===== config.mk =====
export PLATFORM = asap7
export DESIGN_NAME = capture_trigger_controller
export DESIGN_NICKNAME = d
export VERILOG_FILES = /design/src/rtl/capture_trigger_controller_pkg.sv /design/src/rtl/capture_trigger_controller_post_trigger_counter.sv /design/src/rtl/capture_trigger_controller.sv
export SDC_FILE = /design/constraint.sdc
export NUM_CORES = 1
export LEC_CHECK = 0
export ABC_AREA = 1
export ABC_CLOCK_PERIOD_IN_PS = 250
export BUFFER_PORTS_ARGS = -buffer_cell BUFx3_ASAP7_75t_R
export CORE_MARGIN = 0.5
export CORE_UTILIZATION = 56
export CORNER = TC
export CTS_CLUSTER_DIAMETER = 25
export DETAILED_ROUTE_END_ITERATION = 6
export GPL_TIMING_DRIVEN = 0
export PLACE_DENSITY = 0.86
export SYNTH_ARGS = -nofsm -noshare
export SYNTH_HDL_FRONTEND = slang
export SYNTH_SLANG_ARGS = --single-unit

===== constraint.sdc =====
# times in ps, capacitances in fF
create_clock -name clk -period 250 [get_ports clk]
set_input_delay 37.5 -clock clk [delete_from_list [all_inputs] [get_ports clk]]
set_output_delay 37.5 -clock clk [all_outputs]
set_load 0.5 [all_outputs]

===== src/rtl/capture_trigger_controller_pkg.sv =====
// Shared definitions for the logic-analyzer capture sequencer:
// buffer address width and the capture FSM state encodings.
`ifndef ADDR_WIDTH
`define ADDR_WIDTH 4
`endif

package capture_trigger_controller_pkg;

  localparam int CAP_ADDR_WIDTH = `ADDR_WIDTH;

  localparam logic [2:0] CAP_ENC_IDLE  = 3'd0;
  localparam logic [2:0] CAP_ENC_CLEAR = 3'd1;
  localparam logic [2:0] CAP_ENC_FILL  = 3'd2;
  localparam logic [2:0] CAP_ENC_ARMED = 3'd3;
  localparam logic [2:0] CAP_ENC_POST  = 3'd4;
  localparam logic [2:0] CAP_ENC_DONE  = 3'd5;

  typedef enum logic [2:0] {
    CAP_IDLE  = CAP_ENC_IDLE,
    CAP_CLEAR = CAP_ENC_CLEAR,
    CAP_FILL  = CAP_ENC_FILL,
    CAP_ARMED = CAP_ENC_ARMED,
    CAP_POST  = CAP_ENC_POST,
    CAP_DONE  = CAP_ENC_DONE
  } cap_state_t;

endpackage


===== src/rtl/capture_trigger_controller_post_trigger_counter.sv =====
// Post-trigger sample counter: loads N on the trigger cycle and counts down;
// last flags the final post-trigger write.
module capture_trigger_controller_post_trigger_counter #(
  parameter int WIDTH = 4
) (
  input  logic             clk,
  input  logic             reset,
  input  logic             load,
  input  logic [WIDTH-1:0] load_value,
  input  logic             dec,
  output logic             last
);

  logic [WIDTH-1:0] count;

  always_ff @(posedge clk) begin
    if (reset) begin
      count <= '0;
    end else if (load) begin
      count <= load_value;
    end else if (dec && (count != '0)) begin
      count <= count - WIDTH'(1);
    end
  end

  assign last = (count == WIDTH'(1));

endmodule


===== src/rtl/capture_trigger_controller.sv =====
// Capture sequencer: clears and fills the history buffer, waits for a trigger,
// records N+1 samples from the trigger on, then freezes and reports addresses.
module capture_trigger_controller
  import capture_trigger_controller_pkg::*;
#(
  parameter int ADDR_WIDTH = CAP_ADDR_WIDTH
) (
  input  logic                  clk,
  input  logic                  reset,
  input  logic                  arm,
  input  logic                  abort,
  input  logic                  trigger_in,
  input  logic [ADDR_WIDTH-1:0] post_trig_count,
  input  logic [ADDR_WIDTH-1:0] waddr,
  input  logic                  primed,
  output logic                  buf_clear,
  output logic                  write_enable,
  output logic [ADDR_WIDTH-1:0] trig_addr,
  output logic [ADDR_WIDTH-1:0] start_addr,
  output logic                  busy,
  output logic                  done
);

  cap_state_t state;
  logic       cnt_load;
  logic       cnt_dec;
  logic       cnt_last;
  logic       trig_hit;

  assign trig_hit = (state == CAP_ARMED) && trigger_in;
  assign cnt_load = trig_hit && !abort;
  assign cnt_dec  = (state == CAP_POST);

  capture_trigger_controller_post_trigger_counter #(
    .WIDTH(ADDR_WIDTH)
  ) u_post_trigger_counter (
    .clk       (clk),
    .reset     (reset),
    .load      (cnt_load),
    .load_value(post_trig_count),
    .dec       (cnt_dec),
    .last      (cnt_last)
  );

  // Outputs are registered alongside the state so they always match it.
  always_ff @(posedge clk) begin
    if (reset) begin
      state        <= CAP_IDLE;
      buf_clear    <= 1'b0;
      write_enable <= 1'b0;
      busy         <= 1'b0;
      done         <= 1'b0;
      trig_addr    <= '0;
      start_addr   <= '0;
    end else if (abort) begin
      state        <= CAP_IDLE;
      buf_clear    <= 1'b0;
      write_enable <= 1'b0;
      busy         <= 1'b0;
      done         <= 1'b0;
    end else begin
      case (state)
        CAP_IDLE, CAP_DONE: begin
          if (arm) begin
            state        <= CAP_CLEAR;
            buf_clear    <= 1'b1;
            write_enable <= 1'b0;
            busy         <= 1'b1;
            done         <= 1'b0;
          end
        end
        CAP_CLEAR: begin
          state        <= CAP_FILL;
          buf_clear    <= 1'b0;
          write_enable <= 1'b1;
          busy         <= 1'b1;
        end
        CAP_FILL: begin
          if (primed) begin
            state <= CAP_ARMED;
          end
        end
        CAP_ARMED: begin
          if (trigger_in) begin
            // Frozen waddr ends one past the last post-trigger write.
            trig_addr  <= waddr;
            start_addr <= waddr + post_trig_count + ADDR_WIDTH'(1);
            if (post_trig_count == '0) begin
              state        <= CAP_DONE;
              write_enable <= 1'b0;
              busy         <= 1'b0;
              done         <= 1'b1;
            end else begin
              state <= CAP_POST;
            end
          end
        end
        CAP_POST: begin
          if (cnt_last) begin
            state        <= CAP_DONE;
            write_enable <= 1'b0;
            busy         <= 1'b0;
            done         <= 1'b1;
          end
        end
        default: begin
          state        <= CAP_IDLE;
          buf_clear    <= 1'b0;
          write_enable <= 1'b0;
          busy         <= 1'b0;
          done         <= 1'b0;
        end
      endcase
    end
  end

endmodule


# ---- Yosys cells after proc, flatten, opt, wreduce, memory -nomap -nowiden
# Cells that the tools add are included.
dict set report totals {
  register_bits 19
  in_bits 14
  output_inout_bits 12
  wordCells 63
}
dict set report op_classes {
  add_sub_neg 3
  eq_ne 11
  muxes 20
  bitwise 4
  reduce_logical 17
}
# cell count
set ops {}
lappend ops {{3-bit one-hot mux with 5 select lines} 1}
lappend ops {{3-bit 2-to-1 mux} 4}
lappend ops {{1-bit one-hot mux with 5 select lines} 2}
lappend ops {{5-bit AND reduction} 2}
lappend ops {{1-bit 2-to-1 mux} 9}
lappend ops {{4-bit 2-to-1 mux} 2}
lappend ops {{2-bit inequality test, second input constant} 4}
lappend ops {{3-bit by 2-bit == test with 1-bit output, second input constant} 2}
lappend ops {{3-bit == test, second input constant} 2}
lappend ops {{2-bit OR reduction} 3}
lappend ops {{4-bit by 1-bit adder with 4-bit output, second input constant} 1}
lappend ops {{4-bit adder} 1}
lappend ops {{4-bit by 1-bit == test with 1-bit output, second input constant} 1}
lappend ops {{4-bit zero test} 1}
lappend ops {{1-bit inverter} 4}
lappend ops {{1-bit one-hot mux with 4 select lines} 1}
lappend ops {{4-bit AND reduction} 1}
lappend ops {{4-bit nonzero test} 1}
lappend ops {{4-bit by 1-bit subtractor with 4-bit output, second input constant} 1}
lappend ops {{3-bit by 1-bit == test with 1-bit output, second input constant} 1}
lappend ops {{1-bit logical AND} 3}
lappend ops {{3-bit zero test} 1}
lappend ops {{3-bit AND reduction} 1}
lappend ops {{3-bit OR reduction} 1}
lappend ops {{other kinds (5)} 5}

# ---- Longest topological paths before layout
# Gate-level depths: netlist of run 1.
dict set report logic_depth {
  ltp_word 4
  mapped_depth 9
  ltp_nobuf 8
}

# ---- Hierarchy
# Synthesis of run 1 repeated with hierarchy kept, for this count alone.
dict set report hier_totals {
  cells_unflattened 179
  area_unflattened_um2 22.293
}
# mod instances cells_each area_per_inst_um2 seq_area_each_um2
set modules_own_cells {}
lappend modules_own_cells {capture_trigger_controller 1 134 16.913 4.374}
lappend modules_own_cells {capture_trigger_controller_post_trigger_counter 1 45 5.380 1.166}

# ---- Worst setup path after synthesis of run 1
# Ideal clock, no wire load.
dict set report synth_path {
  path_type {register to register}
  start {reg state[2]}
  end {reg done}
  setup_ps 21.5
  t_arrival_ps 220.3
  required_ps 228.5
  path_slack_ps 8.2
  path_stages_with_launch 9
  n_path_buf 0
  path_cell_list {DFFHQNx1 > INVx3 > NOR2x1 > NAND2x1 > AND2x2 > NAND2x1 > INVx1 > NAND3x1 > AOI21x1}
}
dict set report synth_between {
  elab_chain_len 4
  word_cells_on_any_way 15
  classes_between {eq/ne (9); mux (1); bitwise (1); reduce/logical (4)}
}
# element line
set synth_rtl {}
lappend synth_rtl {{start, declared} capture_trigger_controller.sv:24} ;# cap_state_t state;
lappend synth_rtl {{start signal, assigned} capture_trigger_controller.sv:48} ;# state <= CAP_IDLE;
lappend synth_rtl {{start signal, assigned} capture_trigger_controller.sv:56} ;# state <= CAP_IDLE;
lappend synth_rtl {{start signal, assigned} capture_trigger_controller.sv:65} ;# state <= CAP_CLEAR;
lappend synth_rtl {{3-bit == test (tied with other cells)} capture_trigger_controller.sv:62} ;# case (state)
lappend synth_rtl {{2-bit OR reduction (on tied branches)} -}
lappend synth_rtl {{2-bit inequality test (no line) / 1-bit inverter (equally long branches)} -}
lappend synth_rtl {{5-bit AND reduction (no line)} -}
lappend synth_rtl {{end signal, assigned} capture_trigger_controller.sv:52} ;# done <= 1'b0;
lappend synth_rtl {{end signal, assigned} capture_trigger_controller.sv:60} ;# done <= 1'b0;
lappend synth_rtl {{end signal, assigned} capture_trigger_controller.sv:69} ;# done <= 1'b0;
lappend synth_rtl {{end, declared} capture_trigger_controller.sv:21} ;# output logic done
# Several ways; a longest one is shown, not always the timed one.
# A chain may end at the register's enable or synchronous reset.

# ---- Worst setup path in the final report of run 1
dict set report layout_path {
  start {reg state[0]}
  end {reg u_post_trigger_counter.count[3]}
}
dict set report layout_between {
  elab_chain_len 4
  word_cells_on_any_way 7
  classes_between {eq/ne (2); mux (1); reduce/logical (4)}
}
# element line
set layout_rtl {}
lappend layout_rtl {{3-bit by 2-bit == test with 1-bit output} capture_trigger_controller.sv:30} ;# assign trig_hit = (state == CAP_ARMED) && trigger_in;
lappend layout_rtl {{1-bit logical AND} capture_trigger_controller.sv:30}
lappend layout_rtl {{1-bit logical AND} capture_trigger_controller.sv:31} ;# assign cnt_load = trig_hit && !abort;
lappend layout_rtl {{4-bit 2-to-1 mux / 2-bit nonzero test (equally long branches)} -}
lappend layout_rtl {{end signal, assigned} capture_trigger_controller_post_trigger_counter.sv:20} ;# count <= load_value;
lappend layout_rtl {{end signal, assigned} capture_trigger_controller_post_trigger_counter.sv:22} ;# count <= count - WIDTH'(1);
lappend layout_rtl {{end, declared} capture_trigger_controller_post_trigger_counter.sv:14} ;# logic [WIDTH-1:0] count;
# Several ways; a longest one is shown, not always the timed one.

==> results of run 1 <==
flip-flops by register name (all words and copies together) (netlist names):
register	cells
trig_addr	4
busy	1
state	3
u_post_trigger_counter.count	4
buf_clear	1
done	1
start_addr	4
write_enable	1
per-layer routing:
metal	routed length [um]	share of wire, %	vias to the layer above	track usage [%]
M2	124	39	716	20.13
M4	17	5.3	24	1.821
M1	-	-	571	-
M7	0	0	-	0
M6	0	0	0	0
M3	158	50	64	18.57
M5	16	5.0	0	3.996
cell usage after synthesis:
cell type	count	area share, %
BUFx2_ASAP7_75t_R	1	0.38
BUFx4f_ASAP7_75t_R	1	0.60
AOI21x1_ASAP7_75t_R	7	4.2
AND2x2_ASAP7_75t_R	4	1.8
DFFHQNx1_ASAP7_75t_R	19	29
BUFx6f_ASAP7_75t_R	1	0.75
OR3x1_ASAP7_75t_R	2	0.90
OA211x2_ASAP7_75t_R	1	0.60
AO21x1_ASAP7_75t_R	6	2.7
FAx1_ASAP7_75t_R	1	1.1
XOR2x2_ASAP7_75t_R	6	5.0
INVx6_ASAP7_75t_R	1	0.60
NAND2x2_ASAP7_75t_R	2	1.5
XNOR2x2_ASAP7_75t_R	1	0.83
BUFx8_ASAP7_75t_R	1	0.90
INVx2_ASAP7_75t_R	1	0.30
AOI211x1_ASAP7_75t_R	3	2.7
AND3x1_ASAP7_75t_R	2	0.90
INVx1_ASAP7_75t_R	27	6.1
NAND3x1_ASAP7_75t_R	6	5.0
OA21x2_ASAP7_75t_R	14	7.4
NOR2x2_ASAP7_75t_R	1	0.75
INVx3_ASAP7_75t_R	1	0.38
OAI22x1_ASAP7_75t_R	1	0.75
AOI22x1_ASAP7_75t_R	1	0.75
NAND2x1_ASAP7_75t_R	17	7.7
NOR3x1_ASAP7_75t_R	3	2.5
NOR2x1_ASAP7_75t_R	19	8.6
OAI21x1_ASAP7_75t_R	10	6.0
cell families after synthesis:
logic type	count (synthesis)	synth area share, %
xor+xnor	7	5.785
simple gates	56	29.53
buf+inv	34	9.992
fa+ha+maj	1	1.052
compound gates	43	25.09
flops	19	28.55
metrics by stage:
step	worst slack, ps	hold WS (ps)	utilization (%)
2_1_floorplan	8.219	33.19	-
3_3_place_gp	-1.294	52.52	68.74
3_5_place_dp	-5.997	54.02	68.74
4_1_cts	-0.2005	14.26	70.86
5_1_grt	-2.899	13.25	71.91
6_report	4.269	14.28	71.91
what timing repair did:
item                       CTS  global route
hold buffers                 1             0
setup buffers                2             2
resized for setup            2             5
pin swaps                    0             2
hold endpoints to repair     1             0
setup endpoints to repair    7             6
worst min-delay path, cell delays in order:
cell	delay (ps)
BUFx2_ASAP7_75t_R	13
BUFx3_ASAP7_75t_R	18
AOI211x1_ASAP7_75t_R	10
report_power, final:
group          internal (mW)  switching (mW)  leakage, nW
registers             0.0915        0.000907         4.23
logic                 0.0212          0.0245         18.5
clock network         0.0291          0.0293        0.512
total                  0.142          0.0547         23.3
final timing paths:
path | start | to | slack [ps]
max | state[0] | u_post_trigger_counter.count[3] | 4
min | reset | u_post_trigger_counter.count[0] | 14
max reg2reg | state[0] | u_post_trigger_counter.count[3] | 4
min reg2reg | write_enable | write_enable | 53
layout make-up:
type / count / area [um2]
Multi-Input combinational cell: 107 / 11.98
Fill cell: 188 / 9.287
Sequential cell: 19 / 5.555
Timing Repair Buffer: 29 / 2.522
Inverter: 30 / 1.473
Tap cell: 42 / 1.225
Buffer: 4 / 0.5978
Clock buffer: 4 / 0.4228
==> Flow_metrics.wiki, run 1 <==
{| class="wikitable"
! Metric !! Value
|-
| Crit path buffers/inverters || 3
|-
| Synthesized instance count || 160
|-
| Ratio of final minimum period to clock period || 98.29%
|-
| Critical path depth || 8
|-
| Standard cell core area || 33.07 um2
|-
| Class of the tightest hold or removal check || in2reg
|-
| Setup skew after layout || 3.718 ps
|-
| Vert. Die Dim || 6.886 um
|-
| Total count of max-transition violations in the final report || 0
|-
| Cell count of the worst reg-to-reg path || 8
|-
| Worst-path cell with the longest stage delay || DFFHQNx1_ASAP7_75t_R
|-
| Arrival @ worst endpoint || 282 ps
|-
| Final hold vios || 0
|-
| Count of buffers inserted at the top-level ports || 24
|-
| Routability congestion estimate || 0.5017
|-
| Via count of the first global-routing pass || 1,423
|-
| Overall power || 0.1966 mW
|-
| Tightest slew margin relative to the limit || 79.02%
|-
| Number of nets with antenna violations after detailed routing || 0
|-
| Residual DRC || 0
|-
| Final nets || 209
|-
| Final critical path time including I/O delays and setup || 245.7 ps
|-
| Count of maximum capacitance violations || 0
|-
| Most common library cell in the layout ignoring fill and taps || BUFx3_ASAP7_75t_R
|-
| Startpoint Class || flop
|-
| Warnings, synthesis || 1
|-
| Initial Utilization || 58.69%
|-
| Family with the most delay on the worst path || simple AND/OR/NAND/NOR gates
|-
| Number of nets produced by synthesis || 175
|-
| CTS clock-pin slew for the worst setup and hold paths || 35 ps
|-
| Routed WL || 318 um
|-
| Number of failing setup endpoints in the final timing report || 0
|-
| Finished Cell Area || 23.78 um2
|-
| Most used cells in the layout excluding fill and tap cells || BUFx3_ASAP7_75t_R (28), INVx1_ASAP7_75t_R (25), NOR2x1_ASAP7_75t_R (18), DFFHQNx1_ASAP7_75t_R (18), NAND2x1_ASAP7_75t_R (17)
|-
| Required time at the worst-slack endpoint || 287 ps
|-
| Fin cells || 235
|-
| Transition time at the pin with the least slew margin || 67.14 ps
|-
| Unrepaired setup endpoints after global routing || true
|-
| Number of search-and-repair iterations in the first detailed-routing pass || 2
|-
| Fraction of layout cells with a size suffix above 1 || 37.82%
|-
| Standard-cell row count || 21
|-
| Post-synthesis register bit count || 19
|-
| Static Leakage || 23.26 nW
|-
| Cell area after synthesis || 19.41 um2
|-
| Per-cell routed wire length || 1.353 um
|-
| Number of DRC violations after detailed-routing iteration 0 || 9
|-
| Ports placed on the boundary || 26
|-
| Maximum clock insertion buffer count || 2
|-
| Setup TNS || 0 ps
|-
| Crit path max fanout || 8
|-
| Max Fclk || 4069 MHz
|-
| Clock latency on the worst-skew pair || 47 ps
|-
| Crit path top cell by count || NAND2x2_ASAP7_75t_R
|-
| Via count || 1,375
|-
| Grt ovf || 0
|-
| Clock root buffer master || BUFx2_ASAP7_75t_R
|-
| Crit path cell chain || BUFx6f > INVx6 > NAND2x2 > NOR2x2 > NAND2x2 > INVx2 > AOI211x1 > OA21x2
|-
| Syn avg cell area || 0.1213 um2
|-
| Layout overhead on the synthesized area || 22.54%
|-
| Power per cell area || 8266 mW/mm2
|-
| Instance count along the most critical hold path || 3
|-
| Netlist cell types || 29
|-
| Via/cell ratio || 5.851
|-
| Sequential share of the synthesized area || 28.55%
|-
| Global-route wire length before repair || 567 um
|-
| CTS tree || done
|-
| Critical path endpoint category || flop
|-
| CTS Buf Count || 3
|-
| Number of H-tree levels || 1
|-
| Largest stage delay on the critical path || 59 ps
|-
| Dpl cell area || 22.73 um2
|-
| Largest net degree at the start of global routing || 12
|-
| Diodes inserted || 0
|-
| Worst IR drop on VDD || 8.064 mV
|-
| DP HPWL || 259.5 um
|-
| Total track usage || 9.109%
|-
| # clock sinks || 19
|-
| Chip width || 6.886 um
|-
| Floorplan die area || 47.42 um2
|-
| Count of placed standard cells including taps || 226
|-
| Start-to-end type of the worst setup path || reg2reg
|-
| Result of the run || finished clean
|}
Note: power is estimated with default switching activity, not from simulation.
==> inputs of run 2 (changes only) <==
- ABC_AREA: 1 -> unset
- CORE_UTILIZATION: 56 -> 55
==> Flow_metrics.wiki, run 2 <==
{| class="wikitable"
! Metric !! Value
|-
| Global-route wire length before repair || 490 um (-14%)
|-
| Arrival @ worst endpoint || 281 ps (about the same)
|-
| Unrepaired setup endpoints after global routing || false
|-
| Layout overhead on the synthesized area || 22.97%
|-
| Final critical path time including I/O delays and setup || 242.8 ps (-2.968 ps)
|-
| Vert. Die Dim || 6.477 um (-5.9%)
|-
| Maximum clock insertion buffer count || 2 (unchanged)
|-
| DP HPWL || 231.3 um (-11%)
|-
| Chip width || 6.477 um (-5.9%)
|-
| Diodes inserted || 0 (unchanged)
|-
| Adder-cell share of the synthesized area || 2.827% (+1.8 points)
|-
| Warnings, synthesis || 1 (unchanged)
|-
| Class of the tightest hold or removal check || in2reg
|-
| Total track usage || 8.947% (-0.16 points)
|-
| Via count of the first global-routing pass || 1,235 (-13%)
|-
| M4 track utilization from global routing || 1.906% (+0.084 points)
|-
| Initial Utilization || 56.60% (-2.1 points)
|-
| Floorplan die area || 41.95 um2 (-12%)
|-
| Transition time at the pin with the least slew margin || 63.74 ps (-3.396 ps)
|-
| Fraction of layout cells with a size suffix above 1 || 44.24% (+6.4 points)
|-
| Switching component of the power || 0.04439 mW (-19%)
|-
| Family with the most delay on the worst path || flip-flops
|-
| Count of buffers inserted at the top-level ports || 25 (+4.2%)
|-
| Sequential share of the synthesized area || 33.57% (+5.0 points)
|-
| Number of DRC violations after detailed-routing iteration 0 || 39 (+30)
|-
| Netlist cell types || 29 (unchanged)
|-
| Residual DRC || 0 (unchanged)
|-
| Prevailing post-synth register cell || DFFHQNx1_ASAP7_75t_R
|-
| Number of nets with antenna violations after detailed routing || 0 (unchanged)
|-
| Total area of multi-input combinational cells || 9.244 um2 (-23%)
|-
| Crit path cell chain || BUFx3 > AND3x1 > AOI211x1 > AND3x1 > OA21x2
|-
| CTS tree || done
|-
| CTS Buf Count || 3 (unchanged)
|-
| Overall power || 0.1695 mW (-14%)
|-
| Setup Buffers After CTS || 0 (-2)
|-
| Via/cell ratio || 6.132 (+4.8%)
|-
| Largest family of logic cells by synthesized area || simple AND/OR/NAND/NOR gates
|-
| Result of the run || finished clean
|-
| Final hold vios || 0 (unchanged)
|-
| Syn avg cell area || 0.1223 um2 (+0.80%)
|-
| Fraction of synthesis flops using an asynchronous set or reset pin || 0% (unchanged)
|-
| Start-to-end type of the worst setup path || reg2reg
|-
| Post-synthesis register bit count || 19 (unchanged)
|-
| Synthesized instance count || 135 (-16%)
|-
| Combinational share of power || 19.6% (-3.6 points)
|-
| Via count || 1,257 (-8.6%)
|-
| Clock latency on the worst-skew pair || 47 ps (about the same)
|-
| Critical path endpoint category || flop
|-
| Sequential share of power || 53.9% (+6.9 points)
|-
| Area share of the largest cell type after synthesis || 33.57% (+5.0 points)
|-
| Power per cell area || 8354 mW/mm2 (+1.1%)
|-
| Seq. cell area || 5.555 um2 (unchanged)
|-
| Max Fclk || 4119 MHz (+1.2%)
|-
| Global-route track usage on M2 || 20.97% (+0.84 points)
|-
| Most common library cell in the layout ignoring fill and taps || BUFx3_ASAP7_75t_R
|-
| Crit path top cell by count || AND3x1_ASAP7_75t_R
|-
| Clock power share || 26.5% (-3.2 points)
|-
| Static Leakage || 20.73 nW (-11%)
|-
| Standard cell core area || 29.16 um2 (-12%)
|-
| Minimum setup slack among reg-to-reg paths || 7 ps (+3 ps)
|-
| Largest net degree at the start of global routing || 11 (-1)
|-
| Total count of max-transition violations in the final report || 0 (unchanged)
|-
| Final nets || 181 (-13%)
|-
| Standard-cell row count || 20 (-4.8%)
|-
| Filler Cells Inserted || 170 (-9.6%)
|-
| Grt ovf || 0 (unchanged)
|-
| Number of nets produced by synthesis || 150 (-14%)
|-
| Crit path buffers/inverters || 1 (-2)
|-
| Number of failing setup endpoints in the final timing report || 0 (unchanged)
|-
| Setup TNS || 0 ps (unchanged)
|-
| Switching share of power || 26.18% (-1.7 points)
|-
| Per-cell routed wire length || 1.410 um (+4.2%)
|-
| Routed WL || 289 um (-9.1%)
|-
| Simple-gate portion of the synthesized area || 24.73% (-4.8 points)
|-
| Xor/xnor share of the synthesized area || 6.007% (+0.22 points)
|-
| Busiest layer in global routing || M2
|-
| Internal portion of total power || 0.1251 mW (-12%)
|-
| Worst-path cell with the longest stage delay || DFFHQNx2_ASAP7_75t_R
|-
| Ports placed on the boundary || 26 (unchanged)
|-
| Ratio of final minimum period to clock period || 97.11% (-1.2 points)
|-
| Tightest slew margin relative to the limit || 80.08% (+1.1 points)
|-
| Clock root buffer master || BUFx2_ASAP7_75t_R
|-
| Routing usage on M3 || 18.52% (-0.046 points)
|-
| Area contributors post-synth || DFFHQNx1_ASAP7_75t_R (34%), OA211x2_ASAP7_75t_R (7.8%), INVx1_ASAP7_75t_R (6.6%)
|-
| Worst IR drop on VDD || 5.065 mV (-37%)
|-
| Most frequent cell after synthesis || INVx1_ASAP7_75t_R
|-
| Startpoint Class || flop
|-
| Number of search-and-repair iterations in the first detailed-routing pass || 2 (unchanged)
|-
| Compound-Gate Fraction of Synth Area || 22.08% (-3.0 points)
|-
| CTS clock-pin slew for the worst setup and hold paths || 35 ps (about the same)
|-
| Crit path max fanout || 10 (+2)
|-
| Setup skew after layout || 4.073 ps (+0.3542 ps)
|-
| Number of H-tree levels || 1 (unchanged)
|-
| Required time at the worst-slack endpoint || 289 ps (+2 ps)
|-
| Synth area leader || DFFHQNx1_ASAP7_75t_R
|-
| Largest registers ranked by flip-flop count || start_addr: 4 flops, trig_addr: 4 flops, u_post_trigger_counter.count: 4 flops
|-
| Largest stage delay on the critical path || 85 ps (+26 ps)
|-
| Cell area after synthesis || 16.51 um2 (-15%)
|-
| Routability congestion estimate || 0.5144 (+2.5%)
|-
| Leading post-synthesis cells by instance count || INVx1_ASAP7_75t_R (25), DFFHQNx1_ASAP7_75t_R (19), OA211x2_ASAP7_75t_R (11)
|-
| Count of maximum capacitance violations || 0 (unchanged)
|-
| # clock sinks || 19 (unchanged)
|-
| Most used cells in the layout excluding fill and tap cells || BUFx3_ASAP7_75t_R (27), INVx1_ASAP7_75t_R (25), DFFHQNx1_ASAP7_75t_R (18)
|}
## run 2: cell count changes after synthesis, moves of 6 or more
cell	before	now
OA21x2_ASAP7_75t_R	14	6
OAI21x1_ASAP7_75t_R	10	3
AND3x1_ASAP7_75t_R	2	8
NAND3x1_ASAP7_75t_R	6	0
OA211x2_ASAP7_75t_R	1	11
NAND2x1_ASAP7_75t_R	17	9
NOR2x1_ASAP7_75t_R	19	4
## run 2: stage by stage
step | util (%) | cell area, um2 | hold slack, ps | std cells | setup WS, ps
5_1_grt | 69.60 | 20.30 | 10.40 | 205 | 1.463
6_report | 69.60 | 20.30 | 11.54 | 205 | 7.237
2_1_floorplan | - | 16.50 | 32.21 | 135 | 18.52
3_3_place_gp | 68.10 | 19.86 | 51.88 | 200 | 4.161
3_5_place_dp | 68.10 | 19.86 | 52.59 | 200 | 2.631
4_1_cts | 69.35 | 20.22 | 11.92 | 205 | 5.041
## run 2: final cells by class
cell class | count | share of cell area, %
sequential | 19 | 27.37
buffer | 5 | 3.017
tap | 40 | 5.747
inverter | 26 | 5.747
multi-input combinational | 85 | 45.55
clock buffer | 4 | 1.437
timing repair buffer | 26 | 11.14
## run 2: cells by family after synthesis
group / after synthesis
buffers and inverters: 31
XOR/XNOR: 6
AND/OR/NAND/NOR: 44
adder cells (fa/ha/maj): 3
AO/OA/AOI/OAI: 32
flip-flops: 19
## run 2: power by group through the flow
stage	Clock, mW	Sequential (mW)	Combinational (mW)
2_1_floorplan	0	0.0955	0.0228
3_3_place_gp	0	0.0955	0.0321
3_5_place_dp	0	0.0955	0.0325
4_1_cts	0.0446	0.0915	0.0329
5_1_grt	0.0478	0.0915	0.0346
6_report	0.0449	0.0915	0.0332
## run 2: path summary, 6_finish.rpt
check	startpoint	depth (start not counted)	end
max	state[2]	5	busy
min	trigger_in	3	state[1]
max reg2reg	state[2]	5	busy
min reg2reg	start_addr[3]	2	start_addr[3]
## run 2: per-layer routing
layer | share of wire (%) | routed length (um) | vias up
M3 | 51 | 148 | 60
M6 | 0 | 0 | 0
M5 | 2.8 | 8 | 0
M2 | 39 | 114 | 673
M4 | 6.2 | 18 | 15
M7 | 0 | 0 | -
M1 | - | - | 509
## run 2: timing repair
item	CTS	global route
endpoints found under the hold margin	1	0
gates resized for setup	0	2
setup endpoints to repair	0	3
hold buffers	1	0
## run 2: worst register-to-register path: cells and delay by family, from the launching register on
kind / cells / stage delay, ps
and+or+nand+nor: 2 / 56
buffers and inverters: 1 / 38
AOI/OAI and AO/OA: 2 / 57
DFF: 1 / 85
==> inputs of run 3 (changes only) <==
- PLACE_DENSITY: 0.86 -> 0.85
- TNS_END_PERCENT: unset -> 1
==> Flow_metrics.wiki, run 3 (same netlist as run 2, synthesis figures left out) <==
{| class="wikitable"
! Metric !! Value
|-
| Arrival @ worst endpoint || 272 ps (-10 ps)
|-
| Static Leakage || 20.65 nW (-0.40%)
|-
| Global-route wire length before repair || 467 um (-4.7%)
|-
| Crit path buffers/inverters || 1 (unchanged)
|-
| Final critical path time including I/O delays and setup || 236.8 ps (-5.993 ps)
|-
| Power per cell area || 8295 mW/mm2 (-0.71%)
|-
| Grt ovf || 0 (unchanged)
|-
| Unrepaired setup endpoints after global routing || false
|-
| Worst-path cell with the longest stage delay || DFFHQNx1_ASAP7_75t_R
|-
| Most common library cell in the layout ignoring fill and taps || BUFx3_ASAP7_75t_R
|-
| Maximum clock insertion buffer count || 2 (unchanged)
|-
| CTS tree || done
|-
| Most used cells in the layout excluding fill and tap cells || BUFx3_ASAP7_75t_R (27), INVx1_ASAP7_75t_R (25), DFFHQNx1_ASAP7_75t_R (18)
|-
| Fraction of layout cells with a size suffix above 1 || 43.64% (-0.61 points)
|-
| Number of H-tree levels || 1 (unchanged)
|-
| Per-cell routed wire length || 1.293 um (-8.3%)
|-
| Via count of the first global-routing pass || 1,188 (-3.8%)
|-
| Initial Utilization || 56.60% (unchanged)
|-
| Family with the most delay on the worst path || simple AND/OR/NAND/NOR gates
|-
| Count of buffers inserted at the top-level ports || 25 (unchanged)
|-
| Residual DRC || 0 (unchanged)
|-
| Standard cell core area || 29.16 um2 (unchanged)
|-
| Standard-cell row count || 20 (unchanged)
|-
| Setup TNS || 0 ps (unchanged)
|-
| Number of DRC violations after detailed-routing iteration 0 || 44 (+13%)
|-
| Seq. cell area || 5.555 um2 (unchanged)
|-
| Diodes inserted || 0 (unchanged)
|-
| Clock latency on the worst-skew pair || 46 ps (about the same)
|-
| M3 wire len || 138 um (-6.8%)
|-
| Ports placed on the boundary || 26 (unchanged)
|-
| Class of the tightest hold or removal check || in2reg
|-
| Largest stage delay on the critical path || 58 ps (-26 ps)
|-
| Ratio of final minimum period to clock period || 94.71% (-2.4 points)
|-
| Worst IR drop on VDD || 4.416 mV (-13%)
|-
| Clock root buffer master || BUFx2_ASAP7_75t_R
|-
| Total track usage || 8.675% (-0.27 points)
|-
| DP HPWL || 218.1 um (-5.7%)
|-
| Chip width || 6.477 um (unchanged)
|-
| Via count || 1,198 (-4.7%)
|-
| Setup Buffers After CTS || 0 (unchanged)
|-
| Tightest slew margin relative to the limit || 80.94% (+0.86 points)
|-
| Final critical-path setup slack || 13.23 ps (+5.993 ps)
|-
| Via/cell ratio || 5.844 (-4.7%)
|-
| Routed WL || 265 um (-8.3%)
|-
| CTS clock-pin slew for the worst setup and hold paths || 32 ps (-2 ps)
|-
| Max Fclk || 4224 MHz (+2.5%)
|-
| Setup skew after layout || 3.612 ps (-0.4608 ps)
|-
| M4 wire length || 14 um (-22%)
|-
| Number of nets with antenna violations after detailed routing || 0 (unchanged)
|-
| Largest net degree at the start of global routing || 11 (unchanged)
|-
| Worst slack after detailed placement || 0.7311 ps (-1.900 ps)
|-
| Count of maximum capacitance violations || 0 (unchanged)
|-
| Total area of multi-input combinational cells || 9.185 um2 (-0.63%)
|-
| Result of the run || finished clean
|-
| # clock sinks || 19 (unchanged)
|-
| Crit path cell chain || BUFx6f > NAND2x2 > NOR2x1 > AOI211x1 > AND3x1 > OA21x2
|-
| Startpoint Class || flop
|-
| Number of failing setup endpoints in the final timing report || 0 (unchanged)
|-
| Start-to-end type of the worst setup path || reg2reg
|-
| Total count of max-transition violations in the final report || 0 (unchanged)
|-
| Routability congestion estimate || 0.4965 (-3.5%)
|-
| Transition time at the pin with the least slew margin || 60.99 ps (-2.751 ps)
|-
| Vert. Die Dim || 6.477 um (unchanged)
|-
| Layout overhead on the synthesized area || 22.61%
|-
| Crit path max fanout || 8 (-2)
|-
| Critical path endpoint category || flop
|-
| Final nets || 181 (unchanged)
|-
| Filler Cells Inserted || 175 (+2.9%)
|-
| CTS Buf Count || 3 (unchanged)
|-
| Floorplan die area || 41.95 um2 (unchanged)
|-
| Required time at the worst-slack endpoint || 285 ps (-4 ps)
|-
| Length of routed wiring on M2 || 103 um (-9.6%)
|-
| Number of search-and-repair iterations in the first detailed-routing pass || 2 (unchanged)
|-
| Final hold vios || 0 (unchanged)
|-
| Largest registers ranked by flip-flop count || start_addr: 4 flops, trig_addr: 4 flops, u_post_trigger_counter.count: 4 flops
|}
==> run 3: cell types whose count changed in the layout (fill, tap and decap cells not counted) <==
cell / before / now
NOR2x2_ASAP7_75t_R: 1 / 0
NOR2x1_ASAP7_75t_R: 3 / 4
==> run 3: worst paths after layout <==
kind	startpoint	end	slack, ps	cells past startpoint
setup / recovery	state[0]	busy	13	6
hold / removal	trigger_in	state[1]	12	3
setup reg to reg	state[0]	busy	13	6
hold reg to reg	done	done	68	2
==> run 3: power breakdown <==
group | total, mW | internal, mW | switching [mW]
logic | 0.0327 | 0.0179 | 0.0148
clock network | 0.0436 | 0.0164 | 0.0272
registers | 0.0915 | 0.0909 | 0.000605
total | 0.168 | 0.125 | 0.0427
==> run 3: worst reg2reg max path, stage by stage (launching register included) <==
cell and delay (ps):
DFFHQNx1_ASAP7_75t_R 58, BUFx6f_ASAP7_75t_R 26, NAND2x2_ASAP7_75t_R 20, NOR2x1_ASAP7_75t_R 30, AOI211x1_ASAP7_75t_R 40, AND3x1_ASAP7_75t_R 31, OA21x2_ASAP7_75t_R 21
==> run 3: cell type report <==
class                   count  area share (%)
plain buffers               5           3.026
clock buffers               4           1.441
inverters                  26           5.764
multi-input cells          85           45.39
flip-flops and latches     19           27.45
well taps                  40           5.764
repair buffers             26           11.17
==> run 3: routing by layer <==
metal  global-route usage, %  vias to the layer above  part of all wire [%]
M1                         -                      510                     -
M2                     17.96                      618                    39
M3                     18.99                       56                    52
M4                     1.805                       14                   5.3
M5                     3.502                        0                   3.4
M6                         0                        0                     0
M7                         0                        -                     0
==> run 3: metrics by stage <==
| step | util [%] | total power [mW] | hold slack, ps | std cells | instance area (um2) |
|---|---|---|---|---|---|
| after floorplan | - | 0.1183 | 32.21 | 135 | 16.50 |
| after global placement | 68.10 | 0.1276 | 52.41 | 200 | 19.86 |
| after detailed placement | 68.10 | 0.1281 | 52.56 | 200 | 19.86 |
| after CTS | 69.35 | 0.1683 | 11.17 | 205 | 20.22 |
| after global routing | 69.40 | 0.1723 | 9.809 | 205 | 20.24 |
| final | 69.40 | 0.1679 | 12.18 | 205 | 20.24 |
==> run 3: repair_timing <==
item / 4_1_cts / 5_1_grt
endpoints found under the hold margin: 1 / 0
hold buffers: 1 / 0
resized for setup: 0 / 1
setup endpoints to repair: 0 / 1
